[src/rtl/jtvigil_sdram_bank_ctrl.sv]
// SDRAM responder for the four-bank game request port and the download port.
// It runs power-up init and periodic auto-refresh. Each access is a single
// ACT -> RD/WR (auto-precharge) burst of two words. The access has a fixed
// length, so the next command always starts from a clean precharged bank.
module jtvigil_sdram_bank_ctrl #(
  parameter int INIT_WAIT   = 9600,
  parameter int REFRESH_CNT = 374,
  parameter int T_RCD       = 2,
  parameter int T_RP        = 2,
  parameter int T_RFC       = 7,
  parameter int CL          = 2
) (
  input  logic        clk,
  input  logic        rst_n,
  input  logic [21:0] ba0_addr,
  input  logic [21:0] ba1_addr,
  input  logic [21:0] ba2_addr,
  input  logic [21:0] ba3_addr,
  input  logic [3:0]  ba_rd,
  input  logic        ba_wr,
  input  logic [15:0] ba0_din,
  input  logic [1:0]  ba0_din_m,
  output logic [3:0]  ba_ack,
  output logic [3:0]  ba_dst,
  output logic [3:0]  ba_dok,
  output logic [3:0]  ba_rdy,
  output logic [15:0] data_read,
  input  logic        downloading,
  input  logic [21:0] prog_addr,
  input  logic [15:0] prog_data,
  input  logic [1:0]  prog_mask,
  input  logic [1:0]  prog_ba,
  input  logic        prog_we,
  input  logic        prog_rd,
  output logic        prog_ack,
  output logic        prog_dst,
  output logic        prog_dok,
  output logic        prog_rdy,
  output logic [12:0] sdram_a,
  output logic [1:0]  sdram_ba,
  output logic [1:0]  sdram_dqm,
  output logic        sdram_ncs,
  output logic        sdram_nras,
  output logic        sdram_ncas,
  output logic        sdram_nwe,
  output logic        sdram_cke,
  input  logic [15:0] sdram_din,
  output logic [15:0] sdram_dout,
  output logic        sdram_dq_oe
);
  localparam int CW = $clog2(INIT_WAIT + T_RFC + T_RCD + T_RP + CL + 8);
  localparam int RW = $clog2(REFRESH_CNT + 1);

  localparam logic [2:0] S_WAIT = 3'd0, S_PRE = 3'd1, S_REF1 = 3'd2, S_REF2 = 3'd3,
                         S_MODE = 3'd4, S_IDLE = 3'd5, S_ACC = 3'd6, S_REF = 3'd7;
  // {ncs, nras, ncas, nwe}
  localparam logic [3:0] C_INH = 4'b1111, C_NOP = 4'b0111, C_ACT = 4'b0011, C_RD = 4'b0101,
                         C_WR  = 4'b0100, C_PRE = 4'b0010, C_REF = 4'b0001, C_MRS = 4'b0000;

  logic [2:0]    state_q, state_d;
  logic [CW-1:0] cnt_q, cnt_d;
  logic [RW-1:0] ref_cnt_q, ref_cnt_d;
  logic          ref_pend_q, ref_pend_d;
  logic [1:0]    ptr_q, ptr_d;
  logic [4:0]    port_q, port_d;   // one-hot: banks 0..3, bit 4 = prog
  logic          wr_q, wr_d;
  logic [8:0]    col_q, col_d;
  logic [15:0]   wdata_q, wdata_d;
  logic [1:0]    wmask_q, wmask_d;
  logic [3:0]    cmd_q, cmd_d;
  logic [12:0]   a_q, a_d;
  logic [1:0]    ba_q, ba_d, dqm_q, dqm_d;
  logic [15:0]   dout_q, dout_d, dr_q, dr_d;
  logic          oe_q, oe_d;
  logic [4:0]    ack_q, ack_d, dst_q, dst_d, dok_q, dok_d, rdy_q, rdy_d;

  logic [4:0]  gnt;
  logic        g_wr, rr_hit;
  logic [21:0] g_addr;
  logic [1:0]  g_ba, g_mask, rr_idx, idx;
  logic [15:0] g_data;

  // Request selection: prog while downloading, then bank-0 write, then round-robin reads
  always_comb begin
    gnt    = '0;
    g_wr   = 1'b0;
    g_addr = ba0_addr;
    g_ba   = 2'd0;
    g_data = ba0_din;
    g_mask = ba0_din_m;
    rr_hit = 1'b0;
    rr_idx = ptr_q;
    idx    = ptr_q;
    if (downloading && (prog_we || prog_rd)) begin
      gnt[4] = 1'b1;
      g_wr   = prog_we;
      g_addr = prog_addr;
      g_ba   = prog_ba;
      g_data = prog_data;
      g_mask = prog_mask;
    end else if (ba_wr) begin
      gnt[0] = 1'b1;
      g_wr   = 1'b1;
    end else begin
      for (int k = 0; k < 4; k++) begin
        idx = ptr_q + 2'(k);
        if (!rr_hit && ba_rd[idx]) begin
          rr_hit = 1'b1;
          rr_idx = idx;
        end
      end
      if (rr_hit) begin
        gnt[rr_idx] = 1'b1;
        g_ba        = rr_idx;
        case (rr_idx)
          2'd0:    g_addr = ba0_addr;
          2'd1:    g_addr = ba1_addr;
          2'd2:    g_addr = ba2_addr;
          default: g_addr = ba3_addr;
        endcase
      end
    end
  end

  // Sequencer: init, refresh, access timing and all registered pin/handshake values
  always_comb begin
    state_d    = state_q;
    cnt_d      = cnt_q + CW'(1);
    ref_cnt_d  = (ref_cnt_q == '0) ? RW'(REFRESH_CNT) : ref_cnt_q - RW'(1);
    ref_pend_d = ref_pend_q | (ref_cnt_q == '0);
    ptr_d      = ptr_q;
    port_d     = port_q;
    wr_d       = wr_q;
    col_d      = col_q;
    wdata_d    = wdata_q;
    wmask_d    = wmask_q;
    cmd_d      = C_NOP;
    a_d        = a_q;
    ba_d       = ba_q;
    dqm_d      = 2'b11;
    dout_d     = dout_q;
    oe_d       = 1'b0;
    dr_d       = dr_q;
    ack_d      = '0;
    dst_d      = '0;
    dok_d      = '0;
    rdy_d      = '0;
    case (state_q)
      S_WAIT: begin
        cmd_d = C_INH;
        if (cnt_q == CW'(INIT_WAIT - 1)) begin
          state_d = S_PRE;  cnt_d = '0;  cmd_d = C_PRE;  a_d = 13'h400;
        end
      end
      S_PRE:  if (cnt_q == CW'(T_RP - 1)) begin
        state_d = S_REF1; cnt_d = '0; cmd_d = C_REF;
      end
      S_REF1: if (cnt_q == CW'(T_RFC - 1)) begin
        state_d = S_REF2; cnt_d = '0; cmd_d = C_REF;
      end
      S_REF2: if (cnt_q == CW'(T_RFC - 1)) begin
        // BL2, sequential, CL2
        state_d = S_MODE; cnt_d = '0; cmd_d = C_MRS; a_d = 13'h021; ba_d = 2'd0;
      end
      S_MODE: if (cnt_q == CW'(1)) begin
        state_d = S_IDLE; cnt_d = '0;
      end
      S_IDLE: begin
        cnt_d = '0;
        if (ref_pend_q && !gnt[4]) begin
          state_d    = S_REF;
          cmd_d      = C_REF;
          ref_pend_d = (ref_cnt_q == '0);
        end else if (|gnt) begin
          state_d = S_ACC;
          cmd_d   = C_ACT;
          a_d     = g_addr[21:9];
          ba_d    = g_ba;
          dqm_d   = g_wr ? 2'b11 : 2'b00;
          ack_d   = gnt;
          port_d  = gnt;
          wr_d    = g_wr;
          col_d   = g_addr[8:0];
          wdata_d = g_data;
          wmask_d = g_mask;
          if (rr_hit) ptr_d = rr_idx + 2'd1;
        end
      end
      S_ACC: begin
        dqm_d = wr_q ? 2'b11 : 2'b00;
        if (cnt_q == CW'(T_RCD - 1)) begin
          cmd_d = wr_q ? C_WR : C_RD;
          a_d   = {3'b001, 1'b0, col_q};
          if (wr_q) begin
            oe_d = 1'b1;  dout_d = wdata_q;  dqm_d = wmask_q;
          end
        end
        // second burst word of a write is masked off
        if (wr_q && cnt_q == CW'(T_RCD)) begin
          oe_d = 1'b1;  rdy_d = port_q;
        end
        if (!wr_q && cnt_q == CW'(T_RCD + CL)) begin
          dr_d = sdram_din;  dst_d = port_q;  dok_d = port_q;
        end
        if (!wr_q && cnt_q == CW'(T_RCD + CL + 1)) begin
          dr_d = sdram_din;  dok_d = port_q;  rdy_d = port_q;
        end
        if (cnt_q == CW'(T_RCD + CL + 1 + T_RP)) begin
          state_d = S_IDLE;  cnt_d = '0;
        end
      end
      S_REF:  if (cnt_q == CW'(T_RFC - 1)) begin
        state_d = S_IDLE; cnt_d = '0;
      end
      default: begin
        state_d = S_WAIT; cnt_d = '0;
      end
    endcase
  end

  // State and output registers
  always_ff @(posedge clk or negedge rst_n) begin
    if (!rst_n) begin
      state_q    <= S_WAIT;
      cnt_q      <= '0;
      ref_cnt_q  <= RW'(REFRESH_CNT);
      ref_pend_q <= 1'b0;
      ptr_q      <= 2'd0;
      port_q     <= '0;
      wr_q       <= 1'b0;
      col_q      <= '0;
      wdata_q    <= '0;
      wmask_q    <= 2'b11;
      cmd_q      <= C_INH;
      a_q        <= '0;
      ba_q       <= '0;
      dqm_q      <= 2'b11;
      dout_q     <= '0;
      oe_q       <= 1'b0;
      dr_q       <= '0;
      ack_q      <= '0;
      dst_q      <= '0;
      dok_q      <= '0;
      rdy_q      <= '0;
    end else begin
      state_q    <= state_d;
      cnt_q      <= cnt_d;
      ref_cnt_q  <= ref_cnt_d;
      ref_pend_q <= ref_pend_d;
      ptr_q      <= ptr_d;
      port_q     <= port_d;
      wr_q       <= wr_d;
      col_q      <= col_d;
      wdata_q    <= wdata_d;
      wmask_q    <= wmask_d;
      cmd_q      <= cmd_d;
      a_q        <= a_d;
      ba_q       <= ba_d;
      dqm_q      <= dqm_d;
      dout_q     <= dout_d;
      oe_q       <= oe_d;
      dr_q       <= dr_d;
      ack_q      <= ack_d;
      dst_q      <= dst_d;
      dok_q      <= dok_d;
      rdy_q      <= rdy_d;
    end
  end

  assign {sdram_ncs, sdram_nras, sdram_ncas, sdram_nwe} = cmd_q;
  assign sdram_cke   = 1'b1;
  assign sdram_a     = a_q;
  assign sdram_ba    = ba_q;
  assign sdram_dqm   = dqm_q;
  assign sdram_dout  = dout_q;
  assign sdram_dq_oe = oe_q;
  assign data_read   = dr_q;
  assign ba_ack      = ack_q[3:0];
  assign ba_dst      = dst_q[3:0];
  assign ba_dok      = dok_q[3:0];
  assign ba_rdy      = rdy_q[3:0];
  assign prog_ack    = ack_q[4];
  assign prog_dst    = dst_q[4];
  assign prog_dok    = dok_q[4];
  assign prog_rdy    = rdy_q[4];
endmodule

[config.mk]
export PLATFORM = asap7
export DESIGN_NAME = jtvigil_sdram_bank_ctrl
export DESIGN_NICKNAME = d
export VERILOG_FILES = /design/src/rtl/jtvigil_sdram_bank_ctrl.sv
export SDC_FILE = /design/constraint.sdc
export NUM_CORES = 1
export LEC_CHECK = 0
export ABC_AREA = 1
export BUFFER_PORTS_ARGS = -buffer_cell BUFx4_ASAP7_75t_R
export CAP_MARGIN = 10
export CORE_ASPECT_RATIO = 1.4
export CORE_UTILIZATION = 44
export CORNER = BC
export CTS_CLUSTER_DIAMETER = 40
export DETAILED_ROUTE_END_ITERATION = 7
export GPL_ROUTABILITY_DRIVEN = 0
export PLACE_DENSITY = 0.69
export SETUP_SLACK_MARGIN = 15.0
export SLEW_MARGIN = 20
export SYNTH_ARGS = -nofsm -noshare
export SYNTH_HDL_FRONTEND = slang
export SYNTH_SLANG_ARGS = --single-unit
[constraint.sdc]
# times in ps, capacitances in fF
create_clock -name clk -period 385 [get_ports clk]
set_clock_uncertainty 15 [all_clocks]
set_input_delay 77 -clock clk [delete_from_list [all_inputs] [get_ports clk]]
set_output_delay 77 -clock clk [all_outputs]
set_load 0.5 [all_outputs]
==> flow_summary.json, run 1 <==
{
  "outcome": "complete, no violations",
  "arrival_ps": 387,
  "final_common_cell": "BUFx4",
  "top_level_ports": 249,
  "drc_errors": 0,
  "postRouteAntennaNets": 0,
  "synth_cell_types": 33,
  "ys_seq_area_frac": 0.4107,
  "final_util": 0.5906,
  "setup_viol": 0,
  "drt-total-wl_um": 2919,
  "grt_start_max_net_pins": 60,
  "hold_violations": 0,
  "dr.pass1.iters": 3,
  "cp_common_cell": "NAND2x1",
  "start_util": 0.4484,
  "clockBufferDepth": 2,
  "vias_per_cell": 6.228,
  "critical_path_class": "reg -> reg",
  "wl_per_cell_um": 1.945,
  "grt_pass1_wl_um": 4667,
  "max_slew_margin": 0.5425,
  "rsz0062_at_grt": "no",
  "core_um2": 279.9,
  "cpPeakStageDelay_ps": 43,
  "vias": 9348,
  "crit_fanout": 23,
  "die_h_um": 21.98,
  "tightest_slew_ps": 146.4,
  "p_leak_nw": 86.49,
  "grt-ovfl-total": 0,
  "synth_top_flop_cell": "DFFASRHQNx1",
  "ys_ff_latch": 136,
  "synthArstFlopShare": 1.000,
  "end_kind": "register",
  "rows": 73,
  "clk_pin_slew_ps": 11,
  "netlist_area_um2": 125.5,
  "power_density_nw_per_um2": 22710,
  "root_buffer": "BUFx4",
  "syn-instance-count": 959,
  "min_path_type": "in -> async",
  "dp_hpwl_um": 2397,
  "num_antenna_cells": 0,
  "crit_slowest_cell": "OR2x2",
  "grt_pass1_vias": 9236,
  "drive_above_1_share": 0.3092,
  "yosys_warnings": 1,
  "synth_area_per_cell_um2": 0.1309,
  "cts.sinks": 136,
  "htree_levels": 4,
  "die-area_um2": 357.8,
  "clock_latency_ps": 63,
  "path_cells": "BUFx6f -> INVx4 -> NOR2x1 -> NOR2x2 -> AND2x2 -> AOI21x1 -> INVx1 -> NOR2x1 -> NAND2x1 -> OAI21x1 -> NAND2x1 -> NAND2x1 -> OR2x2 -> AND2x2 -> AOI21x1",
  "track_usage": 0.1020,
  "cts_buffers": 17,
  "finalSetupTns_ps": 0,
  "port_buffers": 247,
  "nets": 1517,
  "cp-start-kind": "register",
  "drv_cap": 0,
  "drv_slew": 0,
  "min_period_ps": 354.9,
  "ir_drop_uv": 7320,
  "max_freq_mhz": 2817,
  "worstPathRequired_ps": 417,
  "layout_common_cells": "BUFx4 (248), INVx1 (139), TIEHIx1 (137)",
  "cts_tree": "done",
  "fin_crit_sh": 0.9219,
  "syn2layout_area_growth_pct": 31.70,
  "die_w_um": 16.27,
  "drt-initial-drc-count": 156
}
## metal layers
metal,track usage,share of wire,routed length (µm),vias to the layer above
M1,-,-,-,3733
M5,0.03574,0.047,138,0
M3,0.2160,0.52,1507,469
M7,0,0,0,-
M4,0.03790,0.089,260,123
M6,0,0,0,0
M2,0.2078,0.35,1012,5023
## synth_stat cells, types with 3 or more instances
| library cell | n | area (µm²) |
|---|---|---|
| AND4x1 | 3 | 0.3062 |
| BUFx3 | 5 | 0.4374 |
| NOR2x1 | 105 | 9.185 |
| INVx1 | 139 | 6.080 |
| NAND2x2 | 5 | 0.7290 |
| DFFASRHQNx1 | 136 | 51.55 |
| NAND3x1 | 23 | 3.689 |
| BUFx2 | 39 | 2.843 |
| AO21x1 | 124 | 10.85 |
| XOR2x2 | 6 | 0.9623 |
| NOR3x1 | 4 | 0.6415 |
| XNOR2x2 | 3 | 0.4811 |
| OA211x2 | 4 | 0.4666 |
| OAI21x1 | 63 | 7.348 |
| AOI22x1 | 3 | 0.4374 |
| NOR2x2 | 8 | 1.166 |
| AOI21x1 | 61 | 7.115 |
| OAI22x1 | 5 | 0.7290 |
| NAND2x1 | 74 | 6.474 |
| OR5x1 | 7 | 0.8165 |
| INVx2 | 5 | 0.2916 |
| AND3x1 | 49 | 4.287 |
| AND2x2 | 49 | 4.287 |
| OA21x2 | 27 | 2.756 |
## registers in the layout (all words and copies together) (netlist names), 3 cells and up
name	flops
data_read	16
cmd_q	4
ref_cnt_q	9
cnt_q	14
ack_q	5
wdata_q	16
col_q	9
sdram_a	13
dst_q	5
port_q	5
rdy_q	5
sdram_dout	16
state_q	3
dok_q	5
## through the flow
step / cell area [µm²] / hold slack (ps) / setup slack (ps) / total power [W] / cells
after floorplan: 131.5 / 21.22 / 70.59 / 0.002760 / 1095
after global placement: 159.5 / 23.18 / 18.63 / 0.003159 / 1467
after detailed placement: 159.5 / 22.70 / 15.58 / 0.003176 / 1467
after CTS: 165.1 / 16.17 / 27.86 / 0.003766 / 1499
after global routing: 165.3 / 13.79 / 16.94 / 0.003908 / 1501
final: 165.3 / 15.75 / 30.05 / 0.003753 / 1501
## timing repair
item / CTS / global route
resized for setup: 0 / 0
endpoints found under the setup margin: 12 / 10
setup buffers: 1 / 2
hold buffers: 0 / 0
endpoints found under the hold margin: 0 / 0
## cell type report
class	instances	area, µm²
Fill cell	1562	114.6
Tie cell	137	5.992
Multi-Input combinational cell	629	63.51
Tap cell	146	4.257
Sequential cell	136	51.55
Clock inverter	4	0.3208
Clock buffer	27	5.147
Timing Repair Buffer	277	28.07
Inverter	145	6.459
## worst max-delay path, delay by kind of cell, from the launching register on
kind | cells | cell delay (ps)
buffers and inverters | 3 | 46
AOI/OAI and AO/OA | 3 | 37
DFF | 1 | 42
and+or+nand+nor | 9 | 187
## final timing paths
path,start,to,slack (ps),depth (start not counted)
setup / recovery,ptr_q[0]$_DFFE_PN0P_,sdram_a[3]$_DFFE_PN0P_,30,15
hold / removal,rst_n,ref_cnt_q[0]$_DFF_PN0_,16,1
setup reg to reg,ptr_q[0]$_DFFE_PN0P_,sdram_a[3]$_DFFE_PN0P_,30,15
hold reg to reg,sdram_ba[0]$_DFFE_PN0P_,sdram_ba[0]$_DFFE_PN0P_,23,1
max in group asynchronous,rst_n,sdram_dout[7]$_DFFE_PN0P_,246,2
min in group clk,sdram_din[8],data_read[8]$_DFFE_PN0P_,18,2
## power by group
| part | switching (W) | internal, W | leakage (nW) |
|---|---|---|---|
| clock network | 0.000209 | 0.000373 | 5.04 |
| logic | 0.00144 | 0.000978 | 66.6 |
| registers | 0.0000954 | 0.000655 | 14.9 |
| total | 0.00175 | 0.00201 | 86.5 |
## cell families (layout without fill, tap and decap cells)
kind of cell / count (synthesis) / after routing / share of synthesized area
AO/OA/AOI/OAI: 287 / 287 / 0.2366
other: 1 / 137 / 0.0003485
flip-flops: 136 / 136 / 0.4107
XOR/XNOR: 9 / 9 / 0.01150
AND/OR/NAND/NOR: 333 / 333 / 0.2579
buffers and inverters: 193 / 453 / 0.08294
No activity file was read; power rests on OpenSTA's default activity.
==> inputs of run 2 (changes only) <==
--- a/config.mk
+++ b/config.mk
@@ -5,7 +5,7 @@
 export SDC_FILE = /design/constraint.sdc
 export NUM_CORES = 1
 export LEC_CHECK = 0
-export ABC_AREA = 1
+export ABC_AREA = 0
 export BUFFER_PORTS_ARGS = -buffer_cell BUFx4_ASAP7_75t_R
 export CAP_MARGIN = 10
 export CORE_ASPECT_RATIO = 1.4
==> run 2 against run 1 <==
Effect of this change:
- register-to-register slack better by 45 ps
- synthesized cell count is 8.7% lower
- non-clock buffer count is 11 lower
- sequential share of layout area is 1.6 points higher
- die area is 4.1% lower
- setup slack better by 45 ps
- area after synthesis is 4.5% lower
- first-iteration DRC count is 71% higher
- critical path depth is 9 lower
- maximum frequency is 15% higher
- total power is 71% lower
==> flow_summary.json, run 2 <==
{
  "outcome": "complete, no violations",
  "r2r_cells": 6,
  "setup_ws_ps": 75.23,
  "dpl_cell_area_um2": 152.3,
  "path_cells": "AND2x2 -> AO211x2 -> NAND2x1 -> AO21x1 -> OA211x2 -> AO22x1",
  "cpPeakStageDelay_ps": 73,
  "worstPathRequired_ps": 418,
  "startpoint": "ptr_q[1]$_DFFE_PN0P_",
  "clk_pin_slew_ps": 12,
  "die-area_um2": 343.2,
  "cts.sinks": 136,
  "grt_start_max_net_pins": 77,
  "rows": 72,
  "dr.pass1.iters": 4,
  "tightest_slew_ps": 220.4,
  "cts_buffers": 17,
  "cts_setup_buffers": 0,
  "num_antenna_cells": 0,
  "cp-start-kind": "register",
  "ys_top_cells_by_count": "DFFASRHQNx1 (136), INVx1 (124), OA21x2 (101), NAND2x1 (80), AND3x1 (66)",
  "port_buffers": 247,
  "synthArstFlopShare": 1.000,
  "rsz0062_at_grt": "no",
  "fin_crit_sh": 0.8046,
  "clockBufferDepth": 2,
  "dp_hpwl_um": 2383,
  "grt_pass1_wl_um": 4709,
  "ys_seq_area_frac": 0.4303,
  "arrival_ps": 343,
  "final_common_cell": "BUFx4",
  "ir_drop_uv": 3168,
  "grt_pass1_vias": 8969,
  "die_h_um": 21.52,
  "min_path_type": "in -> async",
  "drc_errors": 0,
  "start_util": 0.4441,
  "worstReg2RegStart": "ptr_q[1]$_DFFE_PN0P_",
  "drv_cap": 0,
  "max_slew_margin": 0.3111,
  "vias": 9492,
  "n_fill_cell": 1495,
  "htree_levels": 4,
  "max_freq_mhz": 3228,
  "vias_per_cell": 6.809,
  "final_cells": 1394,
  "r2r-end": "col_q[0]$_DFFE_PN0P_",
  "ys_ff_latch": 136,
  "yosysTopAreaCell": "DFFASRHQNx1",
  "die_w_um": 15.95,
  "synth_area_per_cell_um2": 0.1368,
  "syn2layout_area_growth_pct": 31.38,
  "hold_violations": 0,
  "track_usage": 0.1092,
  "drt-total-wl_um": 3064,
  "nets": 1411,
  "synth.area.top_cells": "DFFASRHQNx1 (43%), OA21x2 (8.6%), NAND2x1 (5.8%), AND3x1 (4.8%), INVx1 (4.5%)",
  "end_kind": "register",
  "cts_tree": "done",
  "power_density_nw_per_um2": 6868,
  "worstSetupEndpoint": "col_q[0]$_DFFE_PN0P_",
  "root_buffer": "BUFx4",
  "wl_per_cell_um": 2.198,
  "core_um2": 269.8,
  "synth_top_cell_area_share": 0.4303,
  "design_area_um2": 157.4,
  "dp_cells": 1362,
  "netlist_area_um2": 119.8,
  "postRouteAntennaNets": 0,
  "crit_slowest_cell": "DFFASRHQNx1",
  "top_level_ports": 249,
  "synth_cell_types": 41,
  "p_leak_nw": 94.37,
  "crit_fanout": 30,
  "drt-initial-drc-count": 267,
  "drv_slew": 0,
  "cts_resized": 0,
  "synth_top_flop_cell": "DFFASRHQNx1",
  "drive_above_1_share": 0.4112,
  "finalSetupTns_ps": 0,
  "yosys_warnings": 1,
  "critical_path_class": "reg -> reg",
  "total_power_w": 0.001081,
  "clock_latency_ps": 63,
  "rrSetupSlack_ps": 75,
  "pre_cts_slack_ps": 64.04,
  "synth.most_common_cell": "DFFASRHQNx1",
  "syn-instance-count": 876,
  "hold_buffers": 0,
  "layout_common_cells": "BUFx4 (248), TIEHIx1 (137), DFFASRHQNx1 (136)",
  "setup_viol": 0,
  "grt-ovfl-total": 0,
  "min_period_ps": 309.8
}
==> run 2: worst max-delay path: cells and delay by family, from the launching register on <==
kind | cells | cell delay (ps)
DFF | 1 | 73
and+or+nand+nor | 2 | 96
AOI/OAI and AO/OA | 4 | 100
==> run 2: layout make-up <==
type,count,area [µm²],area share
multi-input cells,555,58.19,0.3696
flip-flops and latches,136,51.55,0.3275
repair buffers,266,26.93,0.1711
tie cells,137,5.992,0.03807
inverters,124,5.424,0.03445
clock buffers,23,4.389,0.02788
well taps,144,4.199,0.02667
clock inverters,9,0.7436,0.004724
==> run 2: metal layers <==
| metal | vias up | GRT usage | routed length (µm) |
|---|---|---|---|
| M1 | 3604 | - | - |
| M2 | 5130 | 0.2274 | 1021 |
| M3 | 641 | 0.2202 | 1497 |
| M4 | 115 | 0.05880 | 427 |
| M5 | 2 | 0.03055 | 116 |
| M6 | 0 | 0 | 0 |
| M7 | - | 0 | 0 |
==> run 2: kinds of logic after synthesis <==
group	share of synthesized area
compound gates	0.2687
xor+xnor	0.01472
simple gates	0.2011
flops	0.4303
fa+ha+maj	0.001095
buf+inv	0.08372
other cells	0.0003651
==> run 2: worst min-delay path by stage <==
| stage | startpoint | end | depth (start not counted) |
|---|---|---|---|
| finish | rst_n | sdram_a[0]$_DFFE_PN0P_ | 1 |
| global route | sdram_din[2] | data_read[2]$_DFFE_PN0P_ | 2 |
| CTS | sdram_din[2] | data_read[2]$_DFFE_PN0P_ | 2 |
| detailed placement | port_q[4]$_DFFE_PN0P_ | dok_q[4]$_DFF_PN0_ | 1 |
| global placement | port_q[4]$_DFFE_PN0P_ | dok_q[4]$_DFF_PN0_ | 1 |
| floorplan | wmask_q[0]$_DFFE_PN1P_ | wmask_q[0]$_DFFE_PN1P_ | 1 |
==> run 2: power breakdown <==
group          switching (W)  internal (W)  leakage [nW]
clock               0.000226      0.000329          4.67
combinational      0.0000817     0.0000980          74.7
sequential       0.000000547      0.000347          15.0
==> run 2: stage by stage <==
step | hold slack, ps | utilization
2_1_floorplan | 22.96 | -
3_3_place_gp | 24.49 | 0.5645
3_5_place_dp | 24.93 | 0.5645
4_1_cts | 16.24 | 0.5835
5_1_grt | 15.06 | 0.5835
6_report | 17.99 | 0.5835
==> inputs of run 3 (changes only) <==
==> constraint.sdc (replaced) <==
# times in ps, capacitances in fF
create_clock -name clk -period 320 [get_ports clk]
set_clock_uncertainty 15 [all_clocks]
set_input_delay 64 -clock clk [delete_from_list [all_inputs] [get_ports clk]]
set_output_delay 64 -clock clk [all_outputs]
set_load 0.5 [all_outputs]
==> run 3 against run 2 <==
Effect of this change:
- maximum frequency is 4.8% higher
- sequential power is 20% higher
- cell count is 0.22% higher
- critical endpoint is now sdram_a[11]$_DFFE_PN0P_
- non-clock buffer count is 8 higher
- largest cell class unchanged
- sequential cell count stayed put
- die area stayed put
- global-route usage is 0.21 points lower
- total power is 20% higher
- critical path depth stayed put
- combinational power is 21% higher
==> flow_summary.json, run 3 (synthesis results as in run 2) <==
{
  "outcome": "complete, no violations",
  "rsz0062_at_grt": "no",
  "cts_tree": "done",
  "root_buffer": "BUFx4",
  "vias_per_cell": 6.834,
  "nets": 1419,
  "layout_common_cells": "BUFx4 (248), TIEHIx1 (137), DFFASRHQNx1 (136)",
  "cts_resized": 0,
  "end_kind": "register",
  "clockBufferDepth": 2,
  "dp_cells": 1369,
  "dr_wl_m3_um": 1497,
  "min_period_ps": 295.5,
  "die-area_um2": 343.2,
  "crit_cells": 6,
  "wl_m4_um": 402,
  "track_usage": 0.1071,
  "wl_per_cell_um": 2.167,
  "wl_m2_um": 1012,
  "syn2layout_area_growth_pct": 32.00,
  "dp_hpwl_um": 2399,
  "cp_top_family": "simple AND/OR/NAND/NOR gates",
  "total_power_w": 0.001295,
  "start_util": 0.4441,
  "cpPeakStageDelay_ps": 60,
  "min_path_type": "in -> reg",
  "n_fill_cell": 1477,
  "cts_buffers": 17,
  "cp-start-kind": "register",
  "tightest_slew_ps": 128.5,
  "die_w_um": 15.95,
  "cts.sinks": 136,
  "hold_buffers": 0,
  "final_common_cell": "BUFx4",
  "drv_slew": 0,
  "grt_start_max_net_pins": 55,
  "p_leak_nw": 95.52,
  "sequentialPowerShare": 0.323,
  "worstPathRequired_ps": 361,
  "crit_fanout": 23,
  "register_area_um2": 51.55,
  "critical_path_class": "reg -> reg",
  "fin_crit_sh": 0.9236,
  "path_cells": "OR5x1 -> OR3x2 -> OA21x2 -> OR4x2 -> AO32x1 -> AO21x2",
  "die_h_um": 21.52,
  "r2r_cells": 6,
  "final_cells": 1397,
  "postRouteAntennaNets": 0,
  "clock_latency_ps": 62,
  "drt-initial-drc-count": 189,
  "drive_above_1_share": 0.4126,
  "p_sw_w": 0.0003371,
  "swShare": 0.2604,
  "htree_levels": 4,
  "final_util": 0.5863,
  "vias": 9547,
  "dr.pass1.iters": 4,
  "top_level_ports": 249,
  "crit_slowest_cell": "OR4x2",
  "clock_power_share": 0.508,
  "num_antenna_cells": 0,
  "holdPathStages": 2,
  "core_um2": 269.8,
  "drc_errors": 0,
  "drv_cap": 0,
  "p_int_w": 0.0009573,
  "max_slew_margin": 0.5984,
  "maxUsedRoutingLayer": "M5",
  "grt-ovfl-total": 0,
  "rows": 72,
  "multi_input_area_um2": 58.19,
  "grt_pass1_wl_um": 4625,
  "drt-total-wl_um": 3027,
  "finalSetupTns_ps": 0,
  "path_buf_inv": 0,
  "cts_setup_buffers": 0,
  "port_buffers": 247,
  "setup_viol": 0,
  "arrival_ps": 337,
  "max_freq_mhz": 3384,
  "ir_drop_uv": 3437,
  "grt_pass1_vias": 8939,
  "hold_violations": 0,
  "comb_power_share": 0.169,
  "clk_pin_slew_ps": 11,
  "power_density_nw_per_um2": 8185
}
[run 3: metrics by stage]
stage	setup slack [ps]	cell area, µm²	hold slack, ps
6_report	24.46	158.2	5.413
5_1_grt	19.04	158.2	2.018
4_1_cts	25.61	158.1	0.2464
3_5_place_dp	15.45	153.1	24.42
3_3_place_gp	20.07	153.1	24.66
2_1_floorplan	29.44	125.8	22.96
[run 3: area by class of cell]
type	instances	area share
sequential	136	0.3260
inverter	124	0.03429
tap	144	0.02655
clock buffer	26	0.03079
clock inverter	1	0.0005531
tie	137	0.03789
multi-input combinational	555	0.3679
timing repair buffer	274	0.1761
[run 3: metal layers]
layer,track usage,vias up
M1,-,3615
M2,0.2193,5175
M3,0.2199,645
M4,0.05506,112
M5,0.03126,0
M6,0,0
M7,0,-
[run 3: final timing paths]
check                                      start                   endpoint  slack (ps)
hold / removal                     sdram_din[13]  data_read[13]$_DFFE_PN0P_           5
setup reg to reg              cnt_q[3]$_DFF_PN0_    sdram_a[11]$_DFFE_PN0P_          24
min in group asynchronous                  rst_n     ref_cnt_q[3]$_DFF_PN0_           9
hold reg to reg            port_q[1]$_DFFE_PN0P_         dok_q[1]$_DFF_PN0_          22
setup / recovery              cnt_q[3]$_DFF_PN0_    sdram_a[11]$_DFFE_PN0P_          24
max in group asynchronous                  rst_n  sdram_dout[6]$_DFFE_PN0P_         188
[run 3: power by group through the flow]
stage | clock network [W] | registers (W) | logic (W)
final | 0.000658 | 0.000418 | 0.000218
after detailed placement | 0 | 0.000427 | 0.000217
after CTS | 0.000664 | 0.000418 | 0.000217
after floorplan | 0 | 0.000427 | 0.000115
after global placement | 0 | 0.000427 | 0.000216
after global routing | 0.000683 | 0.000418 | 0.000228
